`src/rtl/regfile_writeback_queue.sv`:
```
// In-order writeback queue feeding the register file write port, with
// youngest-first bypass lookup on two read addresses.
module regfile_writeback_queue #(
  parameter int DATA_WIDTH = 31,
  parameter int ADDR_WIDTH = 3,
  parameter int DEPTH      = 4
) (
  input  logic                         clk,
  input  logic                         rst,
  input  logic                         in_valid,
  input  logic [ADDR_WIDTH:0]          in_reg,
  input  logic [DATA_WIDTH:0]          in_data,
  output logic                         in_ready,
  input  logic                         wr_stall,
  output logic                         wr_enable,
  output logic [ADDR_WIDTH:0]          wr_reg,
  output logic [DATA_WIDTH:0]          wr_data,
  input  logic [ADDR_WIDTH:0]          rd_a_addr,
  input  logic [ADDR_WIDTH:0]          rd_b_addr,
  output logic                         byp_a_hit,
  output logic [DATA_WIDTH:0]          byp_a_data,
  output logic                         byp_b_hit,
  output logic [DATA_WIDTH:0]          byp_b_data,
  output logic [$clog2(DEPTH):0]       count
);

  localparam int PTR_W = $clog2(DEPTH);
  localparam int CNT_W = PTR_W + 1;

  logic [ADDR_WIDTH:0] q_reg  [DEPTH];
  logic [DATA_WIDTH:0] q_data [DEPTH];
  logic [PTR_W-1:0]    wr_ptr;
  logic [PTR_W-1:0]    rd_ptr;
  logic                push;
  logic                pop;

  // Full is judged from count alone, so a same-cycle pop never frees a slot.
  assign in_ready = (count < CNT_W'(DEPTH));
  assign push     = in_valid & in_ready & ~rst;
  assign pop      = (count != '0) & ~wr_stall;

  always_ff @(posedge clk) begin
    if (push) begin
      q_reg[wr_ptr]  <= in_reg;
      q_data[wr_ptr] <= in_data;
    end
  end

  always_ff @(posedge clk) begin
    if (rst) begin
      wr_ptr    <= '0;
      rd_ptr    <= '0;
      count     <= '0;
      wr_enable <= 1'b0;
      wr_reg    <= '0;
      wr_data   <= '0;
    end else begin
      if (push) wr_ptr <= wr_ptr + 1'b1;
      if (pop) begin
        rd_ptr    <= rd_ptr + 1'b1;
        wr_enable <= 1'b1;
        wr_reg    <= q_reg[rd_ptr];
        wr_data   <= q_data[rd_ptr];
      end else begin
        wr_enable <= 1'b0;
      end
      case ({push, pop})
        2'b10:   count <= count + 1'b1;
        2'b01:   count <= count - 1'b1;
        default: count <= count;
      endcase
    end
  end

  // Scan oldest to newest so the last match, i.e. the youngest, wins.
  always_comb begin
    logic [PTR_W-1:0] idx;
    idx        = '0;
    byp_a_hit  = 1'b0;
    byp_a_data = '0;
    byp_b_hit  = 1'b0;
    byp_b_data = '0;
    if (wr_enable && (wr_reg == rd_a_addr)) begin
      byp_a_hit  = 1'b1;
      byp_a_data = wr_data;
    end
    if (wr_enable && (wr_reg == rd_b_addr)) begin
      byp_b_hit  = 1'b1;
      byp_b_data = wr_data;
    end
    for (int k = 0; k < DEPTH; k++) begin
      idx = rd_ptr + PTR_W'(k);
      if (CNT_W'(k) < count) begin
        if (q_reg[idx] == rd_a_addr) begin
          byp_a_hit  = 1'b1;
          byp_a_data = q_data[idx];
        end
        if (q_reg[idx] == rd_b_addr) begin
          byp_b_hit  = 1'b1;
          byp_b_data = q_data[idx];
        end
      end
    end
  end

endmodule

```
`config.mk`:
```
export PLATFORM = ihp-sg13g2
export DESIGN_NAME = regfile_writeback_queue
export DESIGN_NICKNAME = d
export VERILOG_FILES = /design/src/rtl/regfile_writeback_queue.sv
export SDC_FILE = /design/constraint.sdc
export NUM_CORES = 1
export LEC_CHECK = 0
export BUFFER_PORTS_ARGS = -buffer_cell sg13g2_buf_4
export CORE_MARGIN = 25
export CORE_UTILIZATION = 60
export CTS_CLUSTER_SIZE = 8
export DETAILED_ROUTE_END_ITERATION = 10
export GPL_TIMING_DRIVEN = 1
export PLACE_DENSITY = 0.82
export SYNTH_ARGS = -nofsm -noshare
export SYNTH_HDL_FRONTEND = slang
export SYNTH_SLANG_ARGS = --single-unit
```
`constraint.sdc`:
```
create_clock -name clk -period 2.74 [get_ports clk]
set_input_delay 0.548 -clock clk [delete_from_list [all_inputs] [get_ports clk]]
set_output_delay 0.548 -clock clk [all_outputs]
set_load 0.01 [all_outputs]
```
# == Word-level counts from Yosys, hierarchy flattened ==
# Memory sizes are Yosys's and may differ from the RTL's. A register that Yosys moved wholly into a read port is not among the register bits.
# Cells that the tools add are included.
# totals
elab_cells,84
rom_bits,0
reg_bits,44
mem_count,2
in_bits,48
out_inout_bits,107
ramBits,144
latch_bits,0
# mem_list
name,words,width,read_ports,rd_ports_with_merged_regs,wr,line_no,source
q_data,4,32,4,1,1,31,logic [DATA_WIDTH:0] q_data [DEPTH];
q_reg,4,4,4,1,1,30,logic [ADDR_WIDTH:0] q_reg [DEPTH];
# op_classes
n_mux,44
n_lt_le_gt_ge,5
reduce_logical,4
multipliers,0
eq_ne,12
div,0
shifts,0
bitwise_logic,5
add_sub_neg,6
# op_table
cell,count
$mux W32,18
$eq A4 B4 Y1,10
$mux W1,21
$mux W2,4
$lt A1 B3 Y1 const A,2
$lt A2 B3 Y1 const A,2
$pmux W3 S2,1
$add A2 B1 Y2 const B,2
$add A2 B2 Y2 const B,2
$add A3 B1 Y3 const B,1
$and A1 B1 Y1,3
$lt A3 B3 Y1 const B,1
$reduce_bool A3 Y1,1
$sub A3 B1 Y3 const B,1
$eq A2 B1 Y1 const B,1
$eq A2 B2 Y1 const B,1
$logic_and A1 B1 Y1,2
$not A1 Y1,2
$reduce_bool A2 Y1,1

# == Longest topological paths before layout ==
# Gate-level depths: netlist of the first run.
# logic_depth
word_depth,11
ltp_mapped,10
mapped_depth_nobuf,6

# == Least setup slack after synthesis of the first run ==
# No wires, ideal clock.
# synth_path
path_kind,input port to output port
from,in rd_a_addr[1]
to,out byp_a_data[10]
required_ps,2192
arrival_time_ps,1566
stages,9
n_path_buf,4
setup_slack_ps,626
cell_sequence,buf_1 > xor2_1 > nor4_2 > buf_8 > a21oi_2 > buf_8 > buf_16 > a221oi_1 > o21ai_1
# synth_between
elab_chain_cells,11
elab_cells_between_ends,15
classes_between,eq/ne: 5; mux: 9; reduce/logical: 1
# synth_lines
item,line_no,source
from (decl),18,"input logic [ADDR_WIDTH:0] rd_a_addr,"
$eq A4 B4 Y1,83,if (wr_enable && (wr_reg == rd_a_addr)) begin
$logic_and A1 B1 Y1,83,
$mux W32,83,
$mux W32,94,if (q_reg[idx] == rd_a_addr) begin
$mux W32,93,if (CNT_W'(k) < count) begin
$mux W32,94,
$mux W32,93,
$mux W32,94,
$mux W32,93,
$mux W32,94,
$mux W32 (*),93,
to (decl),21,"output logic [DATA_WIDTH:0] byp_a_data,"
# Mark *: on every way between the ends. The rest lies on a longest branch, timed or not.

==> results of run 1 <==
[per-stage QoR]
step / hold slack, ns / util [%] / total power [W] / setup slack [ns]
after floorplan: 0.317 / - / 0.00653 / 0.626
after global placement: 0.318 / 69.2 / 0.00697 / 0.0861
after detailed placement: 0.328 / 69.2 / 0.00708 / 0.0712
after CTS: 0.337 / 73.3 / 0.00974 / 0.00774
after global routing: 0.336 / 74.7 / 0.0102 / -0.122
final: 0.335 / 74.7 / 0.00985 / 0.0216
[layout by cell type, fill, tap and decap left out, types with 18 or more instances in the layout]
cell             instances
sg13g2_dfrbpq_1        187
sg13g2_mux2_1          179
sg13g2_buf_2            56
sg13g2_a21o_1           66
sg13g2_xor2_1           18
sg13g2_tiehi           190
sg13g2_buf_4           171
sg13g2_buf_1           142
sg13g2_mux4_1           80
sg13g2_buf_16           18
sg13g2_buf_8            51
sg13g2_a22oi_1          64
sg13g2_xnor2_1          24
sg13g2_o21ai_1         100
sg13g2_nor2_1           44
sg13g2_nor2b_1          66
sg13g2_a221oi_1         65
sg13g2_nand2_1         109
sg13g2_a21oi_1         107
[worst max-delay path: stages (launching register included)]
cell             delay, ns
sg13g2_dfrbpq_2       0.25
sg13g2_mux4_1         0.34
sg13g2_xor2_1         0.14
sg13g2_nor4_2         0.17
sg13g2_buf_2          0.15
sg13g2_a21oi_2        0.12
sg13g2_buf_8          0.12
sg13g2_buf_8          0.08
sg13g2_a221oi_1       0.17
sg13g2_o21ai_1        0.14
sg13g2_buf_4          0.11
[what timing repair did]
action / 4_1_cts / 5_1_grt
setup buffers: 12 / 24
cloned: 0 / 0
gates resized for setup: 32 / 81
setup endpoints to repair: 64 / 62
pin swaps: 6 / 44
[where the power goes]
part / switching, W / internal (W)
sequential: 0.000491 / 0.00462
combinational: 0.000924 / 0.00118
clock: 0.000907 / 0.00174
[logic make-up (layout without fill, tap and decap cells)]
kind of cell              Yosys count  in the layout  share of synthesized area, %
AOI/OAI and AO/OA                 404            404                          17.9
muxes                             259            259                          25.7
and+or+nand+nor                   253            253                          8.54
DFF                               190            190                          37.9
buffers and inverters             167            446                          7.46
xor gates and xnor gates           42             42                          2.49
other                               1            190                        0.0296
[routing by layer]
metal | track usage (%) | up-vias
Metal5 | 0 | -
Metal4 | 0.560 | 20
Metal3 | 18.7 | 774
Metal2 | 29.7 | 5880
Metal1 | - | 5898
[layout make-up]
cell class / instances / area share [%]
multi-input combinational: 958 / 44.4
sequential: 190 / 30.9
timing repair buffer: 389 / 15.0
clock buffer: 49 / 4.98
tie: 190 / 4.57
inverter: 6 / 0.108
clock inverter: 2 / 0.0361
[path summary, 6_finish.rpt]
path | slack [ns] | to | depth (start not counted)
max | 0.02 | byp_a_data[26] | 10
min | 0.34 | wr_data[4] | 2
max reg2reg | 0.94 | q_data[1][6] | 7
min reg2reg | 0.34 | wr_data[4] | 2
==> metrics.sh, run 1 <==
PLACEABLECOREAREA_SQ_UM=40400
FINALMAXSLEWVIOLATIONS=0
CTS_MADE_BUFFERS=49
SYNTH_AREA_LEADER_CELL='sg13g2_dfrbpq_1'
IO_PINS=155
ANTENNA_FOUND_INITIAL=0
SYN2LAYOUT_AREA_GROWTH_PCT=23.0
WORST_EP_ARRIVAL_TIME_NS=2.17
FAILED_CHECKS='fanout limit'
MAPPED_CELLS=1316
WL_METAL3_UM=26100
YOSYS_MOST_USED_DFF='sg13g2_dfrbpq_1'
GRT_REMAINING_OVERFLOW=0
SETUP-TNS-FINAL_NS=0
SYNTH_SEQ_AREA_SHARE_PCT=37.9
ROUTE.TOP_LAYER_USED='Metal5'
HOLDCRITPATHCLASS='flip-flop to flip-flop'
FILLER_CELL_COUNT=1616
PLACEMENT.CELL_AREA_SQ_UM=27900
WORST-PATH-MAX-FANOUT=6
N_TAP_CELL=0
SYNTH_SEQ_CELLS=190
LARGEST_REG_FLOPS=128
ANT_NETS=0
DPL.CELL_COUNT=1699
FP.DIEAREA_SQ_UM=63600
COMBINED_AREA_OF_THE_MULTI_INPUT_LOGIC_CELLS_SQ_UM=13400
GRT_PASS1_VIAS=12117
CRITICAL_PATH.REG2REG.STARTPOINT='count[2]'
POST_SYNTH_INSTANCE_AREA_SQ_UM=24500
GRT_MAX_DEGREE=17
GRT_USE_TOTAL_PCT=12.0
YOSYSWARNINGCOUNT=1
WORST-SLEW-PIN-TRANSITION_NS=0.458
FINAL_ROUTED_WIRELENGTH_UM=61000
FINALINSTANCEAREA_SQ_UM=30200
FINAL_NET_COUNT=1832
PLACE_CONGESTION=0.564
INITIAL_UTIL_PCT=60.7
DIE-WIDTH_UM=252
LEAK_PWR_nW=891
RESULT_OF_THE_RUN='finished with violations'
FINAL-INSTANCE-COUNT-EXCL-FILL=1784
VIAS=12572
DETAILEDROUTE.FIRSTITERATIONVIOLATIONS=1164
CRITICAL_PATH.ENDPOINT_TYPE='primary output'
REMAINING_DRC_ERRORS=0
CLK_LATENCY_NS=0.38
CLOCKROOTBUFFER='sg13g2_buf_8'
DRT-METAL2-WL_UM=30000
METAL4WIRELENGTH_UM=4730
TIMING_LIMITED_MAXIMUM_FREQUENCY_GHz=0.368
DIE_OUTLINE_HEIGHT_UM=252
ANTENNA_CELLS_INSERTED=0
CLOCK_TREE_FROM_TRITONCTS='built'
SYNTHTOPCELLSBYCOUNT='sg13g2_dfrbpq_1 (190), sg13g2_mux2_1 (179), sg13g2_nand2_1 (110)'
ROWS=53
SLEW-LIMIT-HEADROOM_PCT=81.8
POST_DETAILED_ROUTE_VIA_TO_CELL_RATIO=7.05
POST_SYNTH.CELL_AREA_AVG_SQ_UM=18.6
MAX-CAP-VIOLATIONS=0
SYNTHDISTINCTLIBCELLS=31
PORT-BUFFER-COUNT=154
FINALHOLDVIOLCOUNT=0
CLOCK_SINK_COUNT=190
CRIT_TYPE='flip-flop to primary output'
PROPORTION_OF_LAYOUT_CELLS_WITH_A_DRIVE_SUFFIX_ABOVE_1_PCT=17.3
AREA.SEQUENTIAL_SQ_UM=9310
FIN_CRIT_NS=2.72
WIRE_PER_INST_UM=34.2
POWER_PER_CELL_AREA_nW_PER_UM2=327
KIND_OF_LAUNCH_POINT_OF_THE_WORST_SETUP_PATH='flip-flop'
MOST_COMMON_CELL_IN_THE_SYNTHESIZED_NETLIST='sg13g2_dfrbpq_1'
SYNTH_TOP_CELLS_BY_AREA='sg13g2_dfrbpq_1 (38%), sg13g2_mux2_1 (13%), sg13g2_mux4_1 (12%)'
FINAL_MIN_PERIOD_OVER_CLOCK_PERIOD_PCT=99.2
HPWL_DP_UM=45900
CLOCK_TREE.HTREE_LEVEL_COUNT=5
CRITICAL_PATH_REQUIRED_NS=2.19
FINAL.SETUP_SKEW_NS=0.00663
DRV_FANOUT=1
GRT_PASS1_WL_UM=90200
CLKTRANSATPATHREGS_NS=0.03
POSTCTSHOLDBUFS=0
BUFFERS_FROM_CLOCK_ROOT_TO_SINK_AT_MOST=3
SHARE_OF_THE_SYNTHESIZED_AREA_IN_THE_TOP_CELL_TYPE_PCT=37.9
LENGTH_OF_THE_FIRST_DETAILED_ROUTING_PASS_IN_ITERATIONS=5
RSZ0062_AT_GRT='true'
IRDROPWORSTVDD_V=0.00337
SETUP_VIOL=0
WORSTHOLDSTART='wr_data[4]'
(Power assumes the default switching activity.)
==> run 2, diff against run 1 <==
--- a/config.mk
+++ b/config.mk
@@ -12,6 +12,7 @@
 export DETAILED_ROUTE_END_ITERATION = 10
 export GPL_TIMING_DRIVEN = 1
 export PLACE_DENSITY = 0.82
+export RECOVER_POWER = 100
 export SYNTH_ARGS = -nofsm -noshare
 export SYNTH_HDL_FRONTEND = slang
 export SYNTH_SLANG_ARGS = --single-unit
==> constraint.sdc (replaced) <==
create_clock -name clk -period 2.74 [get_ports clk]
set_input_delay 0.548 -clock clk [delete_from_list [all_inputs] [get_ports clk]]
set_output_delay 0.548 -clock clk [all_outputs]
set_load 0.1 [all_outputs]
==> run 2 against run 1 <==
Net effect:
- highest routed layer unchanged
- clock skew grew 0.0019 ns
- worst hold slack lost 0.0055 ns
- largest cell class unchanged
- critical endpoint is now byp_a_data[12]
- the run ends with fanout limit, setup timing unresolved
- clock power is essentially flat
- fmax shrank 4.8%
==> metrics.sh, run 2 (synthesis gave the netlist of run 1 again) <==
LEAK_PWR_nW=874  # -1.9%
CLOCK_SINK_COUNT=190  # unchanged
FINAL-INSTANCE-COUNT-EXCL-FILL=1801  # +0.95%
CRITICAL_PATH.CELL_CHAIN='mux4_1 > buf_1 > xor2_1 > nor4_2 > buf_2 > a21oi_2 > buf_8 > buf_16 > a221oi_1 > o21ai_1 > buf_8'
INITIAL_UTIL_PCT=60.7  # unchanged
LAYOUT.CELLS.MOST_COMMON_LIST='sg13g2_tiehi (190), sg13g2_dfrbpq_1 (187), sg13g2_buf_1 (183)'
CRITICAL_PATH.REG2REG.STARTPOINT='count[2]'
FINAL_CORE_UTIL_PCT=77.2  # +2.5 points
WORST-SLEW-PIN-TRANSITION_NS=0.534  # +0.0768 ns
GRTUSAGEMETAL3_PCT=18.5  # -0.19 points
TIMING.RR.END='q_data[2][18]'
RSZ0062_AT_GRT='true'
GRT_MAX_DEGREE=17  # unchanged
REG2REGPATHDEPTH=7  # unchanged
N_TAP_CELL=0  # unchanged
FINAL_COMMON_CELL='sg13g2_tiehi'
DETAILEDROUTE.FIRSTITERATIONVIOLATIONS=1289  # +11%
TIMING_LIMITED_MAXIMUM_FREQUENCY_GHz=0.350  # -4.8%
WORST_EP_ARRIVAL_TIME_NS=2.31  # +0.14 ns
BUFFERS_FROM_CLOCK_ROOT_TO_SINK_AT_MOST=3  # unchanged
VIAS=13092  # +4.1%
FINALMAXSLEWVIOLATIONS=0  # unchanged
FINAL_MIN_PERIOD_OVER_CLOCK_PERIOD_PCT=104  # +5.1 points
SLEW-LIMIT-HEADROOM_PCT=78.7  # -3.1 points
IO_PINS=155  # unchanged
REMAINING_DRC_ERRORS=0  # unchanged
GRT_PASS1_VIAS=12130  # +0.11%
CTS_MADE_BUFFERS=49  # unchanged
PLACE_CONGESTION=0.556  # -1.4%
GRT_PASS1_WL_UM=91800  # +1.8%
CLOCK_TREE.HTREE_LEVEL_COUNT=5  # unchanged
POST_DETAILED_ROUTE_VIA_TO_CELL_RATIO=7.27  # +3.2%
CLK_LATENCY_NS=0.38  # about the same
FINALHOLDVIOLCOUNT=0  # unchanged
FP.DIEAREA_SQ_UM=63600  # unchanged
CRITICAL_PATH.ENDPOINT_TYPE='primary output'
SYN2LAYOUT_AREA_GROWTH_PCT=27.1
CRIT_TYPE='flip-flop to primary output'
WORST-PATH-MAX-FANOUT=8  # +2
SETUP_VIOL=31  # +31
FINAL_ROUTED_WIRELENGTH_UM=65400  # +7.2%
PORT-BUFFER-COUNT=154  # unchanged
POWER_PER_CELL_AREA_nW_PER_UM2=327  # +0.22%
DPL.CELL_COUNT=1702  # +0.18%
CRITICAL-PATH-MAX-STAGE-DELAY_NS=0.30  # -0.04 ns
PROPORTION_OF_LAYOUT_CELLS_WITH_A_DRIVE_SUFFIX_ABOVE_1_PCT=15.9  # -1.4 points
FINAL_NET_COUNT=1849  # +0.93%
KIND_OF_LAUNCH_POINT_OF_THE_WORST_SETUP_PATH='flip-flop'
GRT_UTIL_METAL2_PCT=30.9  # +1.2 points
GLOBALROUTE.BUSIESTLAYER='Metal2'
ANT_NETS=0  # unchanged
RESULT_OF_THE_RUN='finished with violations'
CLOCKROOTBUFFER='sg13g2_buf_8'
LARGEST_REG_FLOPS=128  # unchanged
ROWS=53  # unchanged
GLOBALROUTEMETAL4UTIL_PCT=0.806  # +0.25 points
LENGTH_OF_THE_FIRST_DETAILED_ROUTING_PASS_IN_ITERATIONS=5  # unchanged
CLKTRANSATPATHREGS_NS=0.03  # about the same
FIN_CRIT_NS=2.86  # +0.139 ns
GRT_REMAINING_OVERFLOW=0  # unchanged
PLACEABLECOREAREA_SQ_UM=40400  # unchanged
FAILED_CHECKS='fanout limit, setup timing'
TIMING.CRITICAL_PATH.MODE_CELL='sg13g2_buf_8'
CLOCK_TREE_FROM_TRITONCTS='built'
DIE_OUTLINE_HEIGHT_UM=252  # unchanged
ANTENNA_FOUND_INITIAL=0  # unchanged
MAX-CAP-VIOLATIONS=0  # unchanged
CRIT_PATH_TOP_DELAY_CELL='sg13g2_mux4_1'
DIE-WIDTH_UM=252  # unchanged
DESTINATION_OF_THE_CRITICAL_TIMING_PATH='byp_a_data[12]'
FINAL.SETUP_SKEW_NS=0.00855  # +0.00192 ns
REG_TO_REG_SLACK_SETUP_NS=0.40  # -0.54 ns
HPWL_DP_UM=45300  # -1.3%
CRITICAL_PATH_REQUIRED_NS=2.19  # about the same
HOLDCRITPATHCLASS='flip-flop to flip-flop'
SETUP-TNS-FINAL_NS=-1.00  # -1.00 ns
FINAL.SETUP.WORST_SLACK_NS=-0.117  # -0.139 ns
IRDROPWORSTVDD_V=0.00618  # +83%
GRT_USE_TOTAL_PCT=12.2  # +0.26 points
WIRE_PER_INST_UM=36.3  # +6.2%
ANTENNA_CELLS_INSERTED=0  # unchanged
DRV_FANOUT=1  # unchanged
[run 2: worst max-delay path: cells and delay by family, from the launching register on]
kind | cells | cell delay [ns]
flops | 1 | 0.27
mux | 1 | 0.30
buf+inv | 5 | 0.62
xor+xnor | 1 | 0.14
simple gates | 1 | 0.12
compound gates | 3 | 0.49
[run 2: timing repair]
action                                  in CTS  in global routing
endpoints found under the setup margin      64                 66
setup buffers                               14                 38
hold buffers                                 0                  0
gates resized for setup                    100                145
pin swaps                                   15                104
endpoints found under the hold margin        0                  0
[run 2: per-layer routing]
metal	part of all wire, %	vias up	wire (um)
Metal4	8.9	13	5830
Metal3	42	904	27300
Metal2	49	6243	32200
Metal1	-	5932	-
Metal5	0.15	-	97
[run 2: layout make-up]
type                    instances  area [sq um]
fillers                      1511          9210
clock inverters                 2          10.9
multi-input cells             958         13400
repair buffers                406          5520
flip-flops and latches        190          9310
inverters                       6          32.7
tie cells                     190          1380
clock buffers                  49          1500
[run 2: per-stage QoR]
stage | hold WS [ns] | worst slack [ns] | power (W) | area [sq um]
finish | 0.330 | -0.117 | 0.0102 | 31200
global placement | 0.318 | 0.0987 | 0.00723 | 28000
floorplan | 0.317 | 0.0167 | 0.00679 | 25900
global route | 0.330 | -0.210 | 0.0105 | 31200
CTS | 0.333 | 0.000342 | 0.0100 | 30100
detailed placement | 0.325 | 0.0515 | 0.00732 | 28000
[run 2: worst min path at each step]
| stage | from | to | cells past startpoint |
|---|---|---|---|
| finish | wr_data[10] | wr_data[10] | 2 |
| global route | in_data[25] | q_data[3][25] | 2 |
| CTS | wr_data[2] | wr_data[2] | 2 |
| detailed placement | wr_data[2] | wr_data[2] | 2 |
| global placement | wr_data[2] | wr_data[2] | 2 |
| floorplan | q_data[3][0] | q_data[3][0] | 1 |
[run 2: where the power goes]
group          switching [W]  internal (W)
sequential          0.000489       0.00462
combinational        0.00122       0.00121
clock               0.000928       0.00174
==> run 3, diff against run 2 <==
--- a/config.mk
+++ b/config.mk
@@ -5,7 +5,7 @@
 export SDC_FILE = /design/constraint.sdc
 export NUM_CORES = 1
 export LEC_CHECK = 0
-export BUFFER_PORTS_ARGS = -buffer_cell sg13g2_buf_4
+export BUFFER_PORTS_ARGS = -buffer_cell sg13g2_buf_2
 export CORE_MARGIN = 25
 export CORE_UTILIZATION = 60
 export CTS_CLUSTER_SIZE = 8
==> run 3 against run 2 <==
Net effect:
- the run still ends with fanout limit, setup timing unresolved
- worst setup slack better by 0.013 ns
- combinational power increased by 5%
- core utilization rose by 1.8 points
- die area unchanged
- fmax is 0.46% higher
- largest power group unchanged
- first-iteration DRC count decreased by 3.4%
- global-route usage is 0.69 points higher
- sequential power about the same
==> metrics.sh, run 3 (synthesis gave the netlist of run 1 again) <==
RESULT_OF_THE_RUN='finished with violations'
FAILED_CHECKS='fanout limit, setup timing'
FIN_CRIT_NS=2.84  # -0.0131 ns
GLOBALROUTE.BUSIESTLAYER='Metal2'
FINALINSTANCEAREA_SQ_UM=31900  # +2.4%
ANTENNA_FOUND_INITIAL=0  # unchanged
POST_DETAILED_ROUTE_VIA_TO_CELL_RATIO=7.43  # +2.2%
CRITICAL_PATH.TOP_DELAY_FAMILY='buffers and inverters'
HPWL_DP_UM=46500  # +2.6%
PLACEMENT.CELL_AREA_SQ_UM=29600  # +5.8%
SLEW-LIMIT-HEADROOM_PCT=81.0  # +2.3 points
FINAL_ROUTED_WIRELENGTH_UM=66900  # +2.2%
GRT_REMAINING_OVERFLOW=0  # unchanged
ANT_NETS=0  # unchanged
CLOCKROOTBUFFER='sg13g2_buf_8'
DPL_WORST_SLACK_NS=0.0423  # -0.00917 ns
POWER.SHARE.SWITCHING_PCT=26.0  # +0.13 points
CRITICAL_PATH.REG2REG.STARTPOINT='count[2]'
GRT_MAX_DEGREE=17  # unchanged
ANTENNA_CELLS_INSERTED=0  # unchanged
CRITICAL_PATH.CELL_CHAIN='mux4_1 > buf_4 > xor2_1 > nor4_2 > buf_2 > a21oi_2 > buf_8 > buf_8 > a221oi_1 > o21ai_1 > buf_16'
SHARE_CLK_OF_TOTAL_POWER_PCT=25.6  # -0.5 points
BUFFERS_FROM_CLOCK_ROOT_TO_SINK_AT_MOST=3  # unchanged
POWER_PER_CELL_AREA_nW_PER_UM2=323  # -1.2%
KIND_OF_LAUNCH_POINT_OF_THE_WORST_SETUP_PATH='flip-flop'
TIMING.RR.END='q_data[1][19]'
CLKTRANSATPATHREGS_NS=0.03  # about the same
SETUP-TNS-FINAL_NS=-2.04  # -1.04 ns
INTPOWER_W=0.00764  # +0.99%
POWER_FRAC_COMB_PCT=24.8  # +1.0 points
METAL4WIRELENGTH_UM=8280  # +42%
WHS_ENDPOINT='wr_data[14]'
GLOBALROUTEMETAL4UTIL_PCT=2.14  # +1.3 points
PLACEABLECOREAREA_SQ_UM=40400  # unchanged
DRV_FANOUT=1  # unchanged
LENGTH_OF_THE_FIRST_DETAILED_ROUTING_PASS_IN_ITERATIONS=5  # unchanged
MIN_DELAY_PATH_DEPTH=2  # unchanged
N_TAP_CELL=0  # unchanged
CRITPATHBUFINV=5  # unchanged
FINALMAXSLEWVIOLATIONS=0  # unchanged
FINAL_COMMON_CELL='sg13g2_tiehi'
REG_TO_REG_SLACK_SETUP_NS=0.77  # +0.37 ns
FIN_TOTAL_PWR_W=0.0103  # +1.2%
FINAL.SETUP.WORST_SLACK_NS=-0.104  # +0.0131 ns
GRT_PASS1_VIAS=12708  # +4.8%
PORT-BUFFER-COUNT=154  # unchanged
WORST-SLEW-PIN-TRANSITION_NS=0.476  # -0.0588 ns
PLACE_CONGESTION=0.557  # +0.11%
FP.DIEAREA_SQ_UM=63600  # unchanged
LAYOUT.CELLS.MOST_COMMON_LIST='sg13g2_tiehi (190), sg13g2_dfrbpq_1 (187), sg13g2_buf_1 (184)'
TIMING.CRITICAL_PATH.MODE_CELL='sg13g2_buf_8'
GRTUSAGEMETAL3_PCT=19.1  # +0.55 points
DIE-WIDTH_UM=252  # unchanged
CRITICAL_PATH.ENDPOINT_TYPE='primary output'
LEAK_PWR_nW=881  # +0.74%
POSTCTSHOLDBUFS=0  # unchanged
WORST-PATH-MAX-FANOUT=7  # -1
RSZ0062_AT_GRT='true'
FINAL.SETUP_SKEW_NS=0.00694  # -0.00161 ns
REG2REGPATHDEPTH=7  # unchanged
CLOCK_TREE_FROM_TRITONCTS='built'
IO_PINS=155  # unchanged
DETAILEDROUTE.FIRSTITERATIONVIOLATIONS=1245  # -3.4%
WIRE_PER_INST_UM=37.3  # +2.8%
GRT_UTIL_METAL2_PCT=32.0  # +1.1 points
PROPORTION_OF_LAYOUT_CELLS_WITH_A_DRIVE_SUFFIX_ABOVE_1_PCT=15.3  # -0.63 points
HOLDCRITPATHCLASS='flip-flop to flip-flop'
INITIAL_UTIL_PCT=60.7  # unchanged
CRITICAL-PATH-MAX-STAGE-DELAY_NS=0.33  # +0.03 ns
IRDROPWORSTVDD_V=0.0244  # +300%
P_SWITCHING_W=0.00268  # +1.7%
GRT_PASS1_WL_UM=96800  # +5.5%
VIAS=13292  # +1.5%
CRIT_PATH_TOP_DELAY_CELL='sg13g2_mux4_1'
CRIT_TYPE='flip-flop to primary output'
SYN2LAYOUT_AREA_GROWTH_PCT=30.1
CRITICAL_PATH_REQUIRED_NS=2.19  # about the same
DIE_OUTLINE_HEIGHT_UM=252  # unchanged
CLOCK_TREE.HTREE_LEVEL_COUNT=5  # unchanged
REMAINING_DRC_ERRORS=0  # unchanged
SETUP_VIOL=47  # +52%
SEQUENTIALPOWERSHARE_PCT=49.6  # -0.4 points
DRT-METAL2-WL_UM=31100  # -3.3%
CLOCK_SINK_COUNT=190  # unchanged
LARGEST_REG_FLOPS=128  # unchanged
CLK_LATENCY_NS=0.38  # about the same
TIMING_LIMITED_MAXIMUM_FREQUENCY_GHz=0.352  # +0.46%
WORSTHOLDSTART='wr_data[14]'
CTS_MADE_BUFFERS=49  # unchanged
FINALHOLDVIOLCOUNT=0  # unchanged
WORST_EP_ARRIVAL_TIME_NS=2.30  # about the same
ROWS=53  # unchanged
GRT_USE_TOTAL_PCT=12.9  # +0.69 points
WL_METAL3_UM=27200  # -0.32%
FINAL_NET_COUNT=1838  # -0.59%
MAX-CAP-VIOLATIONS=0  # unchanged
FINAL_MIN_PERIOD_OVER_CLOCK_PERIOD_PCT=104  # -0.48 points
FILLER_CELL_COUNT=1363  # -9.8%
[run 3: what timing repair did]
action	4_1_cts	5_1_grt
pin swaps	73	70
cloned	0	0
setup buffers	16	20
resized for setup	63	60
endpoints found under the setup margin	66	64
[run 3: layout make-up]
cell class                      count  area [sq um]  area share [%]
Tie cell                          190          1380            4.32
Clock buffer                       49          1500            4.71
Inverter                            6          32.7           0.102
Multi-Input combinational cell    958         13400            42.0
Sequential cell                   190          9310            29.2
Timing Repair Buffer              395          6280            19.7
Clock inverter                      2          10.9          0.0341
[run 3: worst max path at each step]
stage                       startpoint  slack [ns]        endpoint  depth (start not counted)
after CTS                    flip-flop       -0.05  byp_a_data[19]                         10
final                        flip-flop       -0.10  byp_b_data[31]                         11
after detailed placement     flip-flop        0.04  byp_a_data[19]                          8
after global placement       rd_ptr[1]         0.1  byp_b_data[19]                         10
after global routing         flip-flop       -0.22   byp_b_data[6]                         12
after floorplan           rd_a_addr[2]        0.02  byp_a_data[10]                          9
[run 3: tightest hold or removal path: stages, from the launching register on]
cell and delay (ns):
sg13g2_dfrbpq_1 0.20, sg13g2_nand2_1 0.04, sg13g2_a21oi_1 0.05
[run 3: layer usage]
layer   up-vias  share of wire [%]
Metal1     5915                  -
Metal2     6265                 47
Metal3     1086                 41
Metal4       26                 12
Metal5        -               0.34
[run 3: through the flow]
step | std cells | util (%) | hold WS (ns)
2_1_floorplan | 1505 | - | 0.317
3_3_place_gp | 1706 | 73.3 | 0.314
3_5_place_dp | 1706 | 73.3 | 0.324
4_1_cts | 1772 | 78.1 | 0.332
5_1_grt | 1790 | 79.0 | 0.344
6_report | 1790 | 79.0 | 0.331
[run 3: power by group through the flow]
| stage | sequential [W] | clock [W] | combinational [W] |
|---|---|---|---|
| final | 0.00512 | 0.00264 | 0.00256 |
| after global routing | 0.00518 | 0.00275 | 0.00269 |
| after CTS | 0.00508 | 0.00262 | 0.00242 |
| after detailed placement | 0.00510 | 0 | 0.00235 |
| after global placement | 0.00504 | 0 | 0.00228 |
| after floorplan | 0.00502 | 0 | 0.00177 |
